File: config.mk
export PLATFORM = asap7
export DESIGN_NAME = spi_byte_engine
export DESIGN_NICKNAME = d
export VERILOG_FILES = /design/src/rtl/spi_byte_engine.sv
export SDC_FILE = /design/constraint.sdc
export NUM_CORES = 1
export LEC_CHECK = 0
export BUFFER_PORTS_ARGS = -buffer_cell BUFx3_ASAP7_75t_R
export CELL_PAD_IN_SITES_DETAIL_PLACEMENT = 1
export CELL_PAD_IN_SITES_GLOBAL_PLACEMENT = 2
export CORE_MARGIN = 3
export CORE_UTILIZATION = 30
export CORNER = BC
export DETAILED_ROUTE_END_ITERATION = 16
export HOLD_SLACK_MARGIN = 2.0
export MAX_ROUTING_LAYER = M5
export PLACE_DENSITY_LB_ADDON = 0.1
export SLEW_MARGIN = 40
export SYNTH_ARGS = -nofsm -noshare
export SYNTH_HDL_FRONTEND = slang
export SYNTH_SLANG_ARGS = --single-unit
File: constraint.sdc
# times in ps, capacitances in fF
create_clock -name p_clk -period 250 [get_ports p_clk]
set_input_delay 12.5 -clock p_clk [delete_from_list [all_inputs] [get_ports p_clk]]
set_output_delay 12.5 -clock p_clk [all_outputs]
set_load 1 [all_outputs]
File: src/rtl/spi_byte_engine.sv
`timescale 1ns/1ps
// spi_byte_engine: byte-level mode-0 SPI master PHY with chip-select framing and SCLK divider.
// Build option SPI_LOOPBACK_EN: the receive shifter samples spi_mosi internally instead of spi_miso.
module spi_byte_engine #(
    parameter int CLK_DIV = 2
) (
    input  logic       p_clk,
    input  logic       rst,
    input  logic       tx_valid,
    output logic       tx_ready,
    input  logic [7:0] tx_data,
    input  logic       tx_last,
    output logic       rx_valid,
    output logic [7:0] rx_data,
    output logic       busy,
    output logic       spi_sclk,
    output logic       spi_mosi,
    input  logic       spi_miso,
    output logic       spi_cs_n
);
    // state | meaning
    // IDLE  | CS high, ready for the first byte of a frame
    // SETUP | CS low, MOSI holds bit 7, D cycles before the first rising edge
    // SHIFT | eight SCLK periods
    // WAIT  | CS low between bytes, ready for the next byte, no timeout
    // HOLD  | CS low for D cycles after the last falling edge
    // GAP   | CS high for D cycles before returning to IDLE
    typedef enum logic [2:0] {IDLE, SETUP, SHIFT, WAIT, HOLD, GAP} state_t;

    localparam logic [7:0] DIV_LAST = 8'(CLK_DIV - 1);

    state_t     state_q, state_d;
    logic [7:0] div_q, div_d;
    logic [7:0] tmr_q, tmr_d;
    logic [2:0] bit_cnt_q, bit_cnt_d;
    logic [6:0] tx_shift_q, tx_shift_d;
    logic [7:0] rx_shift_q, rx_shift_d;
    logic [7:0] rx_data_q, rx_data_d;
    logic       last_q, last_d;
    logic       rx_valid_q, rx_valid_d;
    logic       sclk_q, sclk_d;
    logic       mosi_q, mosi_d;
    logic       cs_n_q, cs_n_d;

    logic accept, div_run, wrap, sclk_rise, sclk_fall, byte_done, rx_bit;

`ifdef SPI_LOOPBACK_EN
    logic unused_miso;
    assign unused_miso = spi_miso;
    assign rx_bit      = mosi_q;
`else
    assign rx_bit      = spi_miso;
`endif

    assign tx_ready  = (state_q == IDLE) || (state_q == WAIT);
    assign busy      = (state_q != IDLE);
    assign accept    = tx_valid && tx_ready;
    assign div_run   = (state_q == SETUP) || (state_q == SHIFT);
    assign wrap      = div_run && (div_q == DIV_LAST);
    assign sclk_rise = wrap && !sclk_q;
    assign sclk_fall = wrap && sclk_q;
    assign byte_done = sclk_fall && (bit_cnt_q == 3'd7);

    always_ff @(posedge p_clk) begin
        if (rst) begin
            state_q <= IDLE;
        end else begin
            state_q <= state_d;
        end
    end

    always_comb begin
        state_d = state_q;
        case (state_q)
            IDLE, WAIT: if (accept) state_d = SETUP;
            SETUP:      if (wrap) state_d = SHIFT;
            SHIFT:      if (byte_done) state_d = last_q ? HOLD : WAIT;
            HOLD:       if (tmr_q == 8'd0) state_d = GAP;
            GAP:        if (tmr_q == 8'd0) state_d = IDLE;
            default:    state_d = IDLE;
        endcase
    end

    always_comb begin
        div_d = 8'd0;
        if (div_run && !wrap) div_d = div_q + 8'd1;

        // SCLK phase only advances on divider wrap and is forced low outside SETUP/SHIFT
        sclk_d = wrap ? !sclk_q : sclk_q;
        if (!div_run) sclk_d = 1'b0;

        tx_shift_d = tx_shift_q;
        mosi_d     = mosi_q;
        rx_shift_d = rx_shift_q;
        bit_cnt_d  = bit_cnt_q;
        last_d     = last_q;
        if (accept) begin
            tx_shift_d = tx_data[6:0];
            mosi_d     = tx_data[7];
            rx_shift_d = 8'd0;
            bit_cnt_d  = 3'd0;
            last_d     = tx_last;
        end
        if (sclk_rise) rx_shift_d = {rx_shift_q[6:0], rx_bit};
        if (sclk_fall) begin
            tx_shift_d = {tx_shift_q[5:0], 1'b0};
            mosi_d     = tx_shift_q[6];
            bit_cnt_d  = bit_cnt_q + 3'd1;
        end

        rx_valid_d = byte_done;
        rx_data_d  = byte_done ? rx_shift_q : rx_data_q;
        cs_n_d     = (state_d == IDLE) || (state_d == GAP);

        tmr_d = tmr_q;
        if ((state_d != state_q) && ((state_d == HOLD) || (state_d == GAP))) begin
            tmr_d = DIV_LAST;
        end else if (tmr_q != 8'd0) begin
            tmr_d = tmr_q - 8'd1;
        end
    end

    always_ff @(posedge p_clk) begin
        if (rst) begin
            div_q      <= 8'd0;
            tmr_q      <= 8'd0;
            bit_cnt_q  <= 3'd0;
            tx_shift_q <= 7'd0;
            rx_shift_q <= 8'd0;
            rx_data_q  <= 8'd0;
            last_q     <= 1'b0;
            rx_valid_q <= 1'b0;
            sclk_q     <= 1'b0;
            mosi_q     <= 1'b0;
            cs_n_q     <= 1'b1;
        end else begin
            div_q      <= div_d;
            tmr_q      <= tmr_d;
            bit_cnt_q  <= bit_cnt_d;
            tx_shift_q <= tx_shift_d;
            rx_shift_q <= rx_shift_d;
            rx_data_q  <= rx_data_d;
            last_q     <= last_d;
            rx_valid_q <= rx_valid_d;
            sclk_q     <= sclk_d;
            mosi_q     <= mosi_d;
            cs_n_q     <= cs_n_d;
        end
    end

    assign rx_valid = rx_valid_q;
    assign rx_data  = rx_data_q;
    assign spi_sclk = sclk_q;
    assign spi_mosi = mosi_q;
    assign spi_cs_n = cs_n_q;

endmodule

File: asap7_excerpts/config.mk
# Excerpt of asap7/config.mk
# The design's config.mk overrides what is set with ?=.
export DONT_USE_CELLS          = *x1p*_ASAP7* *xp*_ASAP7*
export DONT_USE_CELLS          += SDF* ICG*
export PLACE_DENSITY ?= 0.60
export MIN_ROUTING_LAYER       ?= M2
export MIN_CLK_ROUTING_LAYER   ?= M4
export MAX_ROUTING_LAYER       ?= M7
File: asap7_excerpts/tech.lef
# Excerpt of asap7/lef/asap7_tech_1x_201209.lef
LAYER M2
  TYPE ROUTING ;
  DIRECTION HORIZONTAL ;
  WIDTH 0.018 ;
  PITCH 0.045 0.036 ;
END M2
LAYER M3
  TYPE ROUTING ;
  DIRECTION VERTICAL ;
  PITCH 0.036 ;
  WIDTH 0.018 ;
END M3
LAYER M4
  TYPE ROUTING ;
  DIRECTION HORIZONTAL ;
  PITCH 0.048 ;
  WIDTH 0.024 ;
END M4
LAYER M5
  TYPE ROUTING ;
  DIRECTION VERTICAL ;
  PITCH 0.048 ;
  WIDTH 0.024 ;
END M5
LAYER M6
  TYPE ROUTING ;
  DIRECTION HORIZONTAL ;
  PITCH 0.064 ;
  WIDTH 0.032 ;
END M6
LAYER M7
  TYPE ROUTING ;
  DIRECTION VERTICAL ;
  PITCH 0.064 ;
  WIDTH 0.032 ;
  TYPE ROUTING ;
  DIRECTION VERTICAL ;
END M7
# Excerpt of asap7/lef/asap7sc7p5t_28_R_1x_220121a.lef
SITE asap7sc7p5t
  CLASS CORE ;
  SIZE 0.054 BY 0.270 ;
END asap7sc7p5t
File: asap7_excerpts/setRC.tcl
# Excerpt of asap7/setRC.tcl
# kohm/um and fF/um, for estimates until the routed wires are extracted.
set_layer_rc -layer M2 -resistance 4.62311E-02 -capacitance 1.84542E-01
set_layer_rc -layer M3 -resistance 3.63251E-02 -capacitance 1.53955E-01
set_layer_rc -layer M4 -resistance 2.03083E-02 -capacitance 1.89434E-01
set_layer_rc -layer M5 -resistance 1.93005E-02 -capacitance 1.71593E-01
set_layer_rc -layer M6 -resistance 1.18619E-02 -capacitance 1.76146E-01
set_layer_rc -layer M7 -resistance 1.25311E-02 -capacitance 1.47030E-01
set_wire_rc -signal -resistance 3.23151E-02 -capacitance 1.73323E-01
set_wire_rc -clock -resistance 5.13971E-02 -capacitance 1.44549E-01
File: asap7_excerpts/cells.lib
/* An excerpt, not the whole library; the values are those that the flow read. Cells: for some kinds
   of gate, the type with the most instances after synthesis (run 1). Some cells of the worst setup
   path after layout (run 1) are included. Some of that path's arcs have their delay table, in full.
   All files have the units and conditions of the first. Everything else is left out. */
/* asap7/lib/NLDM/asap7sc7p5t_AO_RVT_FF_nldm_211120.lib.gz */
library (asap7sc7p5t_AO_RVT_FF_nldm_211120) {
  delay_model : table_lookup;
  capacitive_load_unit (1,ff);
  leakage_power_unit : "1pW";
  time_unit : "1ps";
  voltage_unit : "1V";
  nom_temperature : 0;
  nom_voltage : 0.77;
  operating_conditions (PVT_0P77V_0C) {
    process : 1;
    temperature : 0;
    voltage : 0.77;
  }
  lu_table_template (delay_template_7x7_x1) {
    variable_1 : input_net_transition;
    variable_2 : total_output_net_capacitance;
  }
  cell (AOI21x1_ASAP7_75t_R) {
    area : 0.11664;
    pin (Y) {
      direction : output;
      function : "(!A1 * !B) + (!A2 * !B)";
      max_capacitance : 23.04;
      timing () {
        related_pin : "A1";
        timing_sense : negative_unate;
        timing_type : combinational;
        cell_rise (delay_template_7x7_x1) {
          index_1 ("5, 10, 20, 40, 80, 160, 320");
          index_2 ("0.36, 0.72, 1.44, 2.88, 5.76, 11.52, 23.04");
          values ( \
            "5.96814, 7.00437, 8.97875, 12.7661, 20.1556, 34.7842, 63.9627", \
            "6.90835, 8.06032, 10.0689, 13.8955, 21.3279, 36.0135, 65.1987", \
            "8.19471, 9.52115, 11.8893, 16.1288, 23.6446, 38.3999, 67.5834", \
            "10.0914, 11.7436, 14.5985, 19.5889, 28.0893, 42.9824, 72.2318", \
            "12.8026, 14.9031, 18.5292, 24.7752, 35.0048, 51.9836, 82.2085", \
            "16.9301, 19.694, 24.4606, 32.3027, 45.0723, 65.3918, 100.019", \
            "23.0616, 26.7893, 33.0203, 43.1364, 59.5542, 85.3671, 126.967" \
          );
        }
      }
    }
    pin (A1) {
      direction : input;
      capacitance : 1.23979;
    }
    pin (A2) {
      direction : input;
      capacitance : 1.08977;
    }
    pin (B) {
      direction : input;
      capacitance : 1.24162;
    }
  }
}
/* asap7/lib/NLDM/asap7sc7p5t_INVBUF_RVT_FF_nldm_220122.lib.gz */
library (asap7sc7p5t_INVBUF_RVT_FF_nldm_211120) {
  cell (INVx1_ASAP7_75t_R) {
    area : 0.04374;
    leakage_power () {
      value : 32.6162;
    }
    pin (Y) {
      direction : output;
      function : "!A";
      max_capacitance : 46.08;
    }
    pin (A) {
      direction : input;
      capacitance : 0.683716;
    }
  }
}
/* asap7/lib/NLDM/asap7sc7p5t_SIMPLE_RVT_FF_nldm_211120.lib.gz */
library (asap7sc7p5t_SIMPLE_RVT_FF_nldm_250407) {
  lu_table_template (delay_template_7x7) {
    variable_1 : input_net_transition;
    variable_2 : total_output_net_capacitance;
  }
  cell (AND4x1_ASAP7_75t_R) {
    area : 0.10206;
    pin (Y) {
      direction : output;
      function : "(A * B * C * D)";
      max_capacitance : 46.08;
      timing () {
        related_pin : "D";
        timing_sense : positive_unate;
        timing_type : combinational;
        cell_rise (delay_template_7x7) {
          index_1 ("5, 10, 20, 40, 80, 160, 320");
          index_2 ("0.72, 1.44, 2.88, 5.76, 11.52, 23.04, 46.08");
          values ( \
            "21.5407, 24.4278, 29.2699, 37.665, 53.196, 83.5155, 143.911", \
            "22.1376, 25.022, 29.858, 38.2563, 53.791, 84.1086, 144.489", \
            "23.1777, 26.0617, 30.894, 39.2961, 54.8279, 85.1505, 145.556", \
            "24.6138, 27.5692, 32.4811, 40.9674, 56.5559, 86.8762, 147.269", \
            "26.7493, 29.7651, 34.758, 43.3363, 59.0565, 89.5232, 149.919", \
            "29.9204, 33.1069, 38.3001, 47.0652, 62.9146, 93.4259, 153.977", \
            "34.1975, 37.717, 43.3561, 52.6223, 68.9572, 99.7136, 160.329" \
          );
        }
      }
    }
    pin (A) {
      direction : input;
      capacitance : 0.65759;
    }
    pin (B) {
      direction : input;
      capacitance : 0.613859;
    }
    pin (C) {
      direction : input;
      capacitance : 0.612111;
    }
    pin (D) {
      direction : input;
      capacitance : 0.630056;
    }
  }
  cell (NAND2x1_ASAP7_75t_R) {
    area : 0.08748;
    cell_leakage_power : 73.0228;
    leakage_power () {
      value : 73.0228;
    }
    pin (Y) {
      direction : output;
      function : "(!A) + (!B)";
      max_capacitance : 46.08;
    }
    pin (A) {
      direction : input;
      capacitance : 1.07898;
    }
    pin (B) {
      direction : input;
      capacitance : 1.08055;
    }
  }
}
/* asap7/lib/NLDM/asap7sc7p5t_SEQ_RVT_FF_nldm_220123.lib */
library (asap7sc7p5t_SEQ_RVT_FF_nldm_220123) {
  lu_table_template (delay_template_7x7) {
    variable_1 : input_net_transition;
    variable_2 : total_output_net_capacitance;
  }
  cell (DFFHQNx1_ASAP7_75t_R) {
    area : 0.2916;
    leakage_power () {
      value : 150.698;
    }
    pin (QN) {
      direction : output;
      function : "IQN";
      max_capacitance : 46.08;
      timing () {
        related_pin : "CLK";
        timing_sense : non_unate;
        timing_type : rising_edge;
        cell_rise (delay_template_7x7) {
          index_1 ("5, 10, 20, 40, 80, 160, 320");
          index_2 ("0.72, 1.44, 2.88, 5.76, 11.52, 23.04, 46.08");
          values ( \
            "33.7549, 37.0862, 42.5329, 51.6495, 67.6078, 98.0141, 158.312", \
            "35.3278, 38.6193, 44.0722, 53.2093, 69.1807, 99.5755, 159.863", \
            "37.8917, 41.225, 46.6707, 55.7888, 71.7458, 102.15, 162.447", \
            "41.5975, 44.9369, 50.3807, 59.4977, 75.4545, 105.863, 166.15", \
            "46.4214, 49.7606, 55.2055, 64.3239, 80.2705, 110.691, 170.977", \
            "52.6827, 56.0193, 61.4665, 70.5944, 86.5556, 116.977, 177.287", \
            "60.1412, 63.481, 68.9239, 78.0464, 94.0076, 124.42, 184.711" \
          );
        }
      }
    }
    pin (CLK) {
      direction : input;
      capacitance : 0.52201;
    }
    pin (D) {
      direction : input;
      capacitance : 0.62135;
    }
    ff (IQN,IQNN) {
      clocked_on : "CLK";
      next_state : "!D";
    }
  }
}
# After elaboration in Yosys (flattened, before gate mapping)

Cells that the tools add are included.
W data, S select, Z words.

Register bits: 50
Input bits: 13
Output and inout port bits: 14
Logic and storage cells: 72

Add/subtract/negate cells: 3
Eq/ne operators: 10
Muxes and demuxes: 17
Bitwise operators: 2
Reduce and logical (&&, ||, !) cells: 26

Operators by type and width:

| cell                  | number |
|---|---|
| $mux W3               | 8 |
| $mux W8               | 2 |
| $eq A3 B3 Y1 const B  | 5 |
| $pmux W3 S5           | 1 |
| $mux W7               | 2 |
| $reduce_or A2 Y1      | 5 |
| $add A8 B1 Y8 const B | 1 |
| $eq A8 B1 Y1 const B  | 1 |
| $logic_not A8 Y1      | 1 |
| $reduce_bool A8 Y1    | 1 |
| $sub A8 B1 Y8 const B | 1 |
| $logic_and A1 B1 Y1   | 7 |
| $eq A3 B2 Y1 const B  | 2 |
| $logic_not A3 Y1      | 2 |
| $reduce_bool A2 Y1    | 3 |
| $logic_or A1 B1 Y1    | 4 |
| $mux W1               | 4 |
| $add A3 B1 Y3 const B | 1 |
| $eq A3 B1 Y1 const B  | 1 |
| $ne A3 B3 Y1          | 1 |
| $reduce_bool A3 Y1    | 1 |
| $logic_not A1 Y1      | 2 |
| $not A1 Y1            | 2 |

# Longest topological paths before layout

Gate-level depths: netlist (run 1).

Depth in word-level cells: 11
Gate-level depth with buffers: 8
Depth with buffers taken out: 5

# Worst setup path before layout (run 1)

Ideal clock, no wire load.

Path kind: register to register
Start point: reg state_q[0]
End point: reg tmr_q[2]
Arrival: 186.4 ps
Data required time: 239.9 ps
Setup slack: 53.5 ps
Cell stages (with the launch flop): 6
Buffers on the path: 0
Clock period less this slack: 196.5 ps
Cells stage by stage: DFFHQNx1 -> INVx1 -> OR3x1 -> OR5x1 -> OA21x2 -> OA211x2

Cells in the longest elaborated chain, start to end: 11
Elaborated cells between the ends (all ways): 25

RTL lines:

| element                                      | line   | RTL |
|---|---|---|
| from (decl)                                  | 32     | `state_t state_q, state_d;` |
| from (signal assigned)                       | 68     | `state_q <= state_d;` |
| $eq A3 B1 Y1 or $eq A3 B2 Y1 (tied branches) | 58, 74 |  |
| $logic_or A1 B1 Y1                           | 58     | `assign div_run = (state_q == SETUP) \|\| (state_q == SHIFT);` |
| $logic_and A1 B1 Y1                          | 59     | `assign wrap = div_run && (div_q == DIV_LAST);` |
| $logic_and A1 B1 Y1                          | 61     | `assign sclk_fall = wrap && sclk_q;` |
| $logic_and A1 B1 Y1                          | 62     | `assign byte_done = sclk_fall && (bit_cnt_q == 3'd7);` |
| $mux W3                                      | 77     | `SHIFT: if (byte_done) state_d = last_q ? HOLD : WAIT;` |
| $pmux W3 S5                                  | 74     | `case (state_q)` |
| $eq A3 B3 Y1                                 | 116    | `if ((state_d != state_q) && ((state_d == HOLD) \|\| (state_d == GAP))) begin` |
| $logic_or A1 B1 Y1                           | 116    |  |
| $logic_and A1 B1 Y1 (*)                      | 116    |  |
| $reduce_or A2 Y1 (no line) (*)               | -      |  |
| to (signal assigned)                         | 138    | `tmr_q <= tmr_d;` |
| to (decl)                                    | 34     | `logic [7:0] tmr_q, tmr_d;` |

Every way passes the cells marked *; elsewhere a longest branch is shown, timed or not.
A chain may end at the register's enable or synchronous reset.

# Final worst setup path (run 1)

Start point: reg div_q[6]
End point: reg rx_shift_q[0]

Cells in the longest elaborated chain, start to end: 4
Elaborated cells between the ends (all ways): 5

RTL lines:

| element                                       | line | RTL |
|---|---|---|
| from (decl)                                   | 33   | `logic [7:0] div_q, div_d;` |
| from (signal assigned)                        | 137  | `div_q <= div_d;` |
| $eq A8 B1 Y1 (*)                              | 59   |  |
| $logic_and A1 B1 Y1 (*)                       | 59   |  |
| $logic_and A1 B1 Y1 (*)                       | 60   | `assign sclk_rise = wrap && !sclk_q;` |
| $mux W8 or $reduce_bool A2 Y1 (tied branches) | -    |  |
| to (signal assigned)                          | 141  | `rx_shift_q <= rx_shift_d;` |
| to (decl)                                     | 37   | `logic [7:0] rx_shift_q, rx_shift_d;` |

Marks and branches as above.

# Use of the excerpt's cells after synthesis (run 1)

Instances and area:

| cell                          | number | area of all instances (sq um) |
|---|---|---|
| DFFHQNx1                      | 50     | 14.580 |
| INVx1                         | 29     | 1.268 |
| NAND2x1                       | 25     | 2.187 |
| AOI21x1                       | 10     | 1.166 |
| AND4x1                        | 4      | 0.408 |
| types not in the excerpt (29) | 144    | 15.805 |
| total                         | 262    | 35.415 |

# Worst setup path after layout (run 1), arc by arc

Loads are pin plus wire capacitance. Wire resistance can move a delay away from a plain table lookup.

Path kind: register to register
Clock arrival at the launching flip-flop: 43.5 ps

Arcs:

| cell     | arc     | edges      | input wire delay (ps) | slew at the input (ps) | load (fF) | cell delay (ps) |
|---|---|---|---|---|---|---|
| DFFHQNx1 | CLK->QN | rise->rise | 0.0                   | 19.5                   | 4.90      | 52.7 |
| AND4x1   | D->Y    | rise->rise | 0.5                   | 38.8                   | 1.37      | 27.1 |
| AND4x1   | D->Y    | rise->rise | 0.1                   | 14.8                   | 8.71      | 46.0 |
| AND3x1   | B->Y    | rise->rise | 0.9                   | 59.6                   | 7.95      | 44.4 |
| NAND2x1  | B->Y    | rise->fall | 1.6                   | 54.4                   | 1.31      | 12.5 |
| AOI21x1  | A1->Y   | fall->rise | 0.1                   | 17.3                   | 0.68      | 9.0 |
| BUFx2    | A->Y    | rise->rise | 0.1                   | 18.8                   | 0.90      | 15.9 |

Arrival: 254.5 ps
Data required time: 288.5 ps
Setup slack: 34.0 ps

==> results_dict.tcl, run 1 <==
set metrics [dict create \
    outcome "finished, final reports clean" \
    cap_violations 0 \
    slew_viol_final 0 \
    layout_min_cycle_time_ps 216.0 \
    ys.flop_type "DFFHQNx1" \
    place_area_sq_um 39.15 \
    wl_um 719 \
    cts_setup_buffers 0 \
    cp_max_fo 9 \
    slowest_stage "DFFHQNx1" \
    cts_tree "done" \
    gp_congestion 0.5524 \
    syn-cell-area_sq_um 35.42 \
    cp.arrival_ps 255 \
    grt_pass1_vias 2308 \
    post-place-ws_ps 39.33 \
    design.core.area_sq_um 113.7 \
    worstPathRequired_ps 289 \
    n_fill_cell 673 \
    post-route-util_pct 36.03 \
    final-hold-violation-count 0 \
    detail_route.wl_per_cell_um 1.887 \
    clock_skew_ps 2.470 \
    drt_pass1_iterations 4 \
    cts_sinks 50 \
    syn_avg_cell_area_sq_um 0.1352 \
    rows 39 \
    swShare_pct 28.90 \
    power_w 0.0007514 \
    drc 0 \
    grt_usage_pct 4.027 \
    ys_top_cells_by_count "DFFHQNx1, INVx1, NAND2x1, AND3x1, OA211x2" \
    rsz0062_at_grt "no" \
    clk_path_buf_depth 2 \
    yosysWarnings 1 \
    yosysSeqAreaShare_pct 41.17 \
    yosys.area.top_type_share_pct 41.17 \
    drive_gt1_share_pct 37.29 \
    numCtsBuffers 5 \
    syn-num-nets 275 \
    die_h_um 16.87 \
    p_comb_share_pct 30.3 \
    hpwlAfterDp_um 515.6 \
    power_switching_w 0.0002171 \
    seqPwrFrac_pct 48.6 \
    p_int_w 0.0005342 \
    diodes 0 \
    synth-async-reset-ratio_pct 0 \
    synthTopCellsByArea "DFFHQNx1, NAND2x1, AND3x1, OA211x2, OR3x1" \
    grt_pass1_wl_um 1143 \
    slew_headroom_pct 79.80 \
    portBuffers 26 \
    setup_violations 0 \
    grt_max_degree 27 \
    critical_path_class "reg -> reg" \
    initial_utilization_pct 31.14 \
    min-delay-path-class "in -> reg" \
    synth_cells 262 \
    pin_count 27 \
    final_antenna_net_count 0 \
    viasPerCell 6.123 \
    clk_latency_ps 44 \
    die_w_um 16.87 \
    crit_top_cell "AND4x1" \
    htree_levels 2 \
    power.share.clock_pct 21.1 \
    design_area_sq_um 40.97 \
    cp-end-kind "flip-flop" \
    irDropWorstVdd_uv 7115 \
    fmax_ghz 4.630 \
    start_kind "flip-flop" \
    areaGrowthSynthToFinish_pct 15.68 \
    drtIter0Drc 52 \
    fin_nets 315 \
    synth.largest_area_cell "DFFHQNx1" \
    die_area_sq_um 284.4 \
    root_buffer "BUFx4" \
    synth_cell_types 34 \
    tightest_slew_ps 64.65 \
    power_leakage_nw 25.78 \
    fin_crit_sh_pct 86.40 \
    yosysMostFrequentCell "DFFHQNx1" \
    critPathMaxStageDelay_ps 53 \
    setup_ws_ps 34.01 \
    setup_tns_ps 0 \
    power_density_nw_per_um2 18340 \
    path_cells "AND4x1 > AND4x1 > AND3x1 > NAND2x1 > AOI21x1 > BUFx2" \
    route.vias.total 2333 \
    ys_ff_latch 50 \
    gr-total-overflow 0 \
    clk_pin_slew_ps 21 \
]
## registers in the layout, indices dropped and copies added (netlist names)
signal,cells
spi_sclk,1
tmr_q,8
div_q,8
rx_valid,1
tx_shift_q,7
rx_data,8
last_q,1
spi_mosi,1
spi_cs_n,1
bit_cnt_q,3
state_q,3
rx_shift_q,8
## final cells by class
type / instances / area [sq um] / area share, %
Clock buffer: 7 / 0.6561 / 1.601
Clock inverter: 1 / 0.07290 / 0.1779
Inverter: 29 / 1.268 / 3.096
Multi-Input combinational cell: 171 / 18.40 / 44.91
Sequential cell: 50 / 14.58 / 35.59
Tap cell: 78 / 2.274 / 5.552
Timing Repair Buffer: 45 / 3.718 / 9.075
## repair_timing
action / CTS / global route
resized for setup: 0 / 0
hold buffers: 14 / 1
hold endpoints to repair: 21 / 1
setup endpoints to repair: 0 / 0
## path summary, 6_finish.rpt
| check | cells past startpoint | slack, ps | from | endpoint |
|---|---|---|---|---|
| min reg2reg | 1 | 39 | tx_shift_q[2] | tx_shift_q[3] |
| max reg2reg | 6 | 34 | div_q[6] | rx_shift_q[0] |
| min | 3 | 3 | rst | spi_mosi |
| max | 6 | 34 | div_q[6] | rx_shift_q[0] |
## per-stage QoR
| step | std cells | hold slack (ps) |
|---|---|---|
| after floorplan | 262 | 17.67 |
| after global placement | 358 | 29.96 |
| after detailed placement | 358 | 30.11 |
| after CTS | 380 | 2.132 |
| after global routing | 381 | 3.571 |
| final | 381 | 3.405 |
## placed cells by master (no fill, tap or decap), types with 2 or more instances in the layout
master,count
XOR2x2,2
OA21x2,5
NAND2x1,25
AOI221x1,2
AND5x1,3
OA211x2,18
OAI21x1,3
AND4x2,2
NOR2x1,4
XNOR2x2,7
DFFHQNx1,50
BUFx3,30
AOI211x1,7
OR5x1,3
BUFx4,5
OR2x2,10
INVx1,29
AND2x2,10
OR3x1,17
AND3x1,24
AND4x1,4
AOI21x1,10
BUFx2,17
AO21x1,6
## power by group through the flow
stage          clock [W]  combinational, W  sequential [W]
2_1_floorplan          0          0.000202        0.000375
3_3_place_gp           0          0.000227        0.000378
3_5_place_dp           0          0.000224        0.000378
4_1_cts         0.000164          0.000230        0.000366
5_1_grt         0.000172          0.000239        0.000367
6_report        0.000159          0.000227        0.000365
## worst max-delay path, delay by kind of cell, from the launching register on
family | cells | cell delay (ps)
buf+inv | 1 | 16
simple gates | 4 | 130
compound gates | 1 | 9
flops | 1 | 53
## cell families (layout without fill, tap and decap cells)
kind of cell	count (synthesis)	after routing	synth area share, %
AOI/OAI and AO/OA	54	54	19.43
xor gates and xnor gates	10	10	4.570
buffers and inverters	41	82	6.875
DFF	50	50	41.17
and+or+nand+nor	107	107	27.95
## per-layer routing
layer	global-route usage (%)	vias up	wire, um
M6	-	0	0
M4	1.237	25	35
M5	1.270	0	24
M7	-	-	0
M2	7.004	1264	321
M3	5.620	62	338
M1	-	982	-
No activity file was read; power rests on OpenSTA's default activity.
==> run 2, diff against run 1 <==
--- a/config.mk
+++ b/config.mk
@@ -7,3 +7,3 @@
 export LEC_CHECK = 0
-export BUFFER_PORTS_ARGS = -buffer_cell BUFx3_ASAP7_75t_R
+export BUFFER_PORTS_ARGS = -buffer_cell BUFx2_ASAP7_75t_R
 export CELL_PAD_IN_SITES_DETAIL_PLACEMENT = 1
@@ -14,2 +14,3 @@
 export DETAILED_ROUTE_END_ITERATION = 16
+export GPL_TIMING_DRIVEN = 0
 export HOLD_SLACK_MARGIN = 2.0
--- a/constraint.sdc
+++ b/constraint.sdc
@@ -4,2 +4,2 @@
 set_output_delay 12.5 -clock p_clk [all_outputs]
-set_load 1 [all_outputs]
+set_load 5 [all_outputs]
==> run 2 against run 1 <==
Clock-buffer cell count fell by 1. Critical path depth down 1. Final cell count is 2.1% higher. Register-to-register slack better by 4 ps. Critical endpoint is now tmr_q[2]. Largest cell class unchanged.
==> results_dict.tcl, run 2 (synthesis results as in run 1) <==
set metrics [dict create \
    critical_path_class "reg -> reg" \
    final_cell_count_no_fill 389 \
    cp_max_fo 8 \
    drt-m2-wl_um 347 \
    worstPathRequired_ps 296 \
    min-delay-path-class "in -> reg" \
    diodes 0 \
    tightest_slew_ps 50.60 \
    outcome "finished, final reports clean" \
    drc 0 \
    place_area_sq_um 39.58 \
    numCtsBuffers 5 \
    rows 39 \
    final_antenna_net_count 0 \
    setup_tns_ps 0 \
    power_density_nw_per_um2 18480 \
    design.core.area_sq_um 113.7 \
    clk_path_buf_depth 2 \
    drtIter0Drc 81 \
    cap_violations 0 \
    start_kind "flip-flop" \
    initial_utilization_pct 31.14 \
    fin_crit_sh_pct 84.81 \
    setup_violations 0 \
    cts_sinks 50 \
    cts_setup_buffers 0 \
    layout_min_cycle_time_ps 212.0 \
    final_common_cell "DFFHQNx1" \
    placed_cells 366 \
    fmax_ghz 4.716 \
    irDropWorstVdd_uv 7225 \
    most-common-layout-cells "DFFHQNx1, BUFx2, INVx1, NAND2x1, AND3x1" \
    power_leakage_nw 25.86 \
    gr-total-overflow 0 \
    grt_max_degree 16 \
    dr_wl_m3_um 329 \
    grt_pass1_vias 2419 \
    clock_skew_ps 3.000 \
    post-route-util_pct 36.45 \
    die_h_um 16.87 \
    grt_pass1_wl_um 1207 \
    pin_count 27 \
    die_w_um 16.87 \
    die_area_sq_um 284.4 \
    hpwlAfterDp_um 545.3 \
    rsz0062_at_grt "no" \
    holdBufCountCts 15 \
    cp-end-kind "flip-flop" \
    drt_pass1_iterations 4 \
    clk_pin_slew_ps 21 \
    portBuffers 26 \
    fin_nets 323 \
    final-hold-violation-count 0 \
    wl_m4_um 41 \
    design_area_sq_um 41.45 \
    drive_gt1_share_pct 38.91 \
    postCtsResizedCells 0 \
    gp_congestion 0.5587 \
    root_buffer "BUFx4" \
    highest_layer "M5" \
    detail_route.wl_per_cell_um 1.931 \
    slew_headroom_pct 84.19 \
    cts_tree "done" \
    viasPerCell 6.077 \
    grt_usage_pct 4.337 \
    route.vias.total 2364 \
    wl_um 751 \
    slew_viol_final 0 \
    htree_levels 2 \
    areaGrowthSynthToFinish_pct 17.04 \
    cp.arrival_ps 258 \
    clk_latency_ps 45 \
]
[run 2: cell types whose count changed in the layout (fill, tap and decap cells not counted)]
cell	delta
BUFx2	+30
BUFx6f	+3
BUFx4f	+2
BUFx3	-28
INVx3	+1
[run 2: routing by layer]
| layer | vias up | GRT usage, % |
|---|---|---|
| M7 | - | - |
| M6 | 0 | - |
| M5 | 0 | 1.382 |
| M4 | 23 | 1.320 |
| M3 | 61 | 5.808 |
| M2 | 1282 | 7.828 |
| M1 | 998 | - |
[run 2: layout make-up]
class                   instances  area [sq um]
clock inverters                 2        0.1458
flip-flops and latches         50         14.58
multi-input cells             171         18.40
fillers                       680         72.27
plain buffers                  12         1.166
repair buffers                 41         2.989
inverters                      29         1.268
clock buffers                   6        0.6269
well taps                      78         2.274
[run 2: per-stage QoR]
stage,worst slack (ps),hold WS [ps],power (W)
2_1_floorplan,53.55,17.67,0.0005816
4_1_cts,37.72,3.163,0.0007767
3_5_place_dp,32.16,31.40,0.0006099
5_1_grt,29.57,3.537,0.0007941
3_3_place_gp,31.95,31.31,0.0006092
6_report,37.97,5.093,0.0007661
[run 2: power breakdown]
part | internal, W | switching (W)
sequential | 0.000342 | 0.0000229
combinational | 0.000133 | 0.000103
clock | 0.0000623 | 0.000103
[run 2: path summary, 6_finish.rpt]
check           startpoint            end  slack (ps)  cells after the start
max             state_q[2]       tmr_q[2]          38                      5
min                tx_last         last_q           5                      3
max reg2reg     state_q[2]       tmr_q[2]          38                      5
min reg2reg  tx_shift_q[3]  tx_shift_q[4]          39                      1
[run 2: critical path, stage by stage (launching register included)]
cell	delay, ps
DFFHQNx1	57
INVx1	26
OR3x1	34
OR5x1	43
OA21x2	22
OA211x2	29
==> run 3, diff against run 2 <==
Settings changed: ABC_AREA from default to 1.
Clock period 250 ps to 220 ps, I/O delays scaled along.
==> run 3 against run 2 <==
Total power up 26%. Design area up 10%. Die area up 4.4%. Clock skew up 1.9 ps. Critical path depth up 4. Wire length down 4.1%. Register-to-register slack worse by 29 ps. Sequential share of layout area down 3.1 points. Largest cell class unchanged.
==> results_dict.tcl, run 3 <==
set metrics [dict create \
    outcome "finished, final reports clean" \
    clock_skew_ps 4.907 \
    hpwlAfterDp_um 538.1 \
    synth_cell_types 28 \
    tightest_slew_ps 49.13 \
    ys.flop_type "DFFHQNx1" \
    fmax_ghz 4.734 \
    reg2regPathDepth 9 \
    die_h_um 17.23 \
    clk_pin_slew_ps 26 \
    start_kind "flip-flop" \
    diodes 0 \
    final-hold-violation-count 0 \
    syn-cell-area_sq_um 37.86 \
    path_cells "INVx2 > AND3x1 > INVx1 > NAND2x2 > AND2x2 > BUFx4f > OA21x2 > OA21x2 > BUFx2" \
    min-delay-path-class "in -> reg" \
    slew_viol_final 0 \
    cts_tree "done" \
    reg2reg_to "last_q" \
    ys_top_cells_by_count "INVx1, DFFHQNx1, NOR2x1, OA21x2, NAND2x1" \
    die_w_um 17.23 \
    drive_gt1_share_pct 38.80 \
    cp-end-kind "flip-flop" \
    yosysSeqAreaShare_pct 38.51 \
    yosys.area.top_type_share_pct 38.51 \
    synth-async-reset-ratio_pct 0 \
    design.core.area_sq_um 120.7 \
    rsz0062_at_grt "no" \
    synthTopCellsByArea "DFFHQNx1, OA21x2, NOR2x1, INVx1, NAND2x1" \
    r2r_slack_ps 9 \
    grt_pass1_vias 2459 \
    layout_min_cycle_time_ps 211.2 \
    root_buffer "BUFx4" \
    reg2reg_from "state_q[0]" \
    critPathMaxStageDelay_ps 56 \
    areaGrowthSynthToFinish_pct 20.49 \
    n_fill_cell 764 \
    rows 40 \
    power_density_nw_per_um2 21190 \
    critical_path_class "reg -> reg" \
    min_to "spi_mosi" \
    hold_start "tx_data[7]" \
    drt_pass1_iterations 3 \
    htree_levels 2 \
    synth_cells 305 \
    syn_avg_cell_area_sq_um 0.1241 \
    yosysWarnings 1 \
    die_area_sq_um 297.0 \
    grt_usage_pct 3.950 \
    slowest_stage "DFFHQNx2" \
    grt_pass1_wl_um 1160 \
    worstPathRequired_ps 261 \
    most-common-layout-cells "INVx1, BUFx2, DFFHQNx1, OA21x2, NOR2x1" \
    place_area_sq_um 42.02 \
    irDropWorstVdd_uv 11100 \
    wl_um 720 \
    syn-num-nets 318 \
    setup_tns_ps 0 \
    numCtsBuffers 5 \
    hold_depth 6 \
    viasPerCell 5.442 \
    cap_violations 0 \
    pin_count 27 \
    portBuffers 25 \
    drc 0 \
    yosysMostFrequentCell "INVx1" \
    ys_ff_latch 50 \
    final_common_cell "INVx1" \
    power_leakage_nw 28.38 \
    route.vias.total 2427 \
    cp.arrival_ps 252 \
    clk_latency_ps 47 \
    fin_nets 378 \
    clk_path_buf_depth 2 \
    cts_sinks 50 \
    final_antenna_net_count 0 \
    gp_congestion 0.5526 \
    drtIter0Drc 31 \
    gr-total-overflow 0 \
    cp_max_fo 10 \
    crit_top_cell "OA21x2" \
    detail_route.wl_per_cell_um 1.614 \
    grt_max_degree 17 \
    synth.largest_area_cell "DFFHQNx1" \
    design_area_sq_um 45.62 \
    fin_crit_sh_pct 96.01 \
    setup_violations 0 \
    slew_headroom_pct 84.65 \
    initial_utilization_pct 31.36 \
]
==> run 3: final cells by class <==
cell class,count,area [sq um],share of cell area [%]
Timing Repair Buffer,53,4.024,8.821
Clock buffer,7,1.064,2.333
Tap cell,80,2.333,5.113
Inverter,67,3.106,6.807
Multi-Input combinational cell,181,19.80,43.40
Clock inverter,1,0.1166,0.2557
Sequential cell,50,14.62,32.05
Buffer,7,0.5540,1.214
==> run 3: critical path, delay by kind of cell (launching register included) <==
kind | cells | cell delay (ps)
AND/OR/NAND/NOR | 3 | 53
buffers and inverters | 4 | 61
flip-flops | 1 | 56
AO/OA/AOI/OAI | 2 | 35
==> run 3: timing repair <==
item | 4_1_cts | 5_1_grt
setup buffers | 1 | 2
hold buffers | 24 | 1
endpoints found under the hold margin | 13 | 1
pin swaps | 0 | 2
gates resized for setup | 1 | 5
cloned | 0 | 0
setup endpoints to repair | 7 | 25
==> run 3: how the worst max path moves through the flow <==
stage / from / end / slack, ps / depth (start not counted)
global placement: state_q[0] / tmr_q[0] / -0.5 / 9
finish: state_q[0] / last_q / 9 / 9
CTS: div_q[1] / tmr_q[0] / 4 / 10
floorplan: state_q[0] / last_q / 9 / 7
detailed placement: state_q[0] / tmr_q[0] / -1 / 9
global route: state_q[0] / last_q / 0.2 / 9
==> run 3: where the power goes <==
part           internal (W)  switching (W)
clock network      0.000131       0.000124
logic              0.000135       0.000161
registers          0.000382      0.0000337
total              0.000648       0.000319
==> run 3: logic make-up (layout without fill, tap and decap cells) <==
group,after synthesis,in the layout,synth area share (%)
flops,50,50,38.51
simple gates,103,103,29.03
buf+inv,74,135,9.665
xor+xnor,1,1,0.4236
compound gates,77,77,22.37
==> run 3: per-stage QoR <==
stage | setup WS (ps) | hold slack [ps] | power (W) | utilization, % | std cells
finish | 8.772 | 11.18 | 0.0009669 | 37.79 | 446
global route | 0.2092 | 11.87 | 0.001003 | 37.79 | 446
CTS | 4.064 | 2.122 | 0.0009758 | 37.37 | 443
detailed placement | -1.190 | 29.11 | 0.0007168 | 34.81 | 410
global placement | -0.4856 | 29.30 | 0.0007169 | 34.81 | 410
floorplan | 8.593 | 16.57 | 0.0006856 | - | 305
==> run 3: metal layers <==
layer	vias to the layer above	routed length [um]	global-route usage, %	part of all wire (%)
M1	1081	-	-	-
M2	1281	337	6.825	47
M3	46	318	5.501	44
M4	19	34	1.431	4.7
M5	0	29	1.088	4.0
M6	0	0	-	0
M7	-	0	-	0
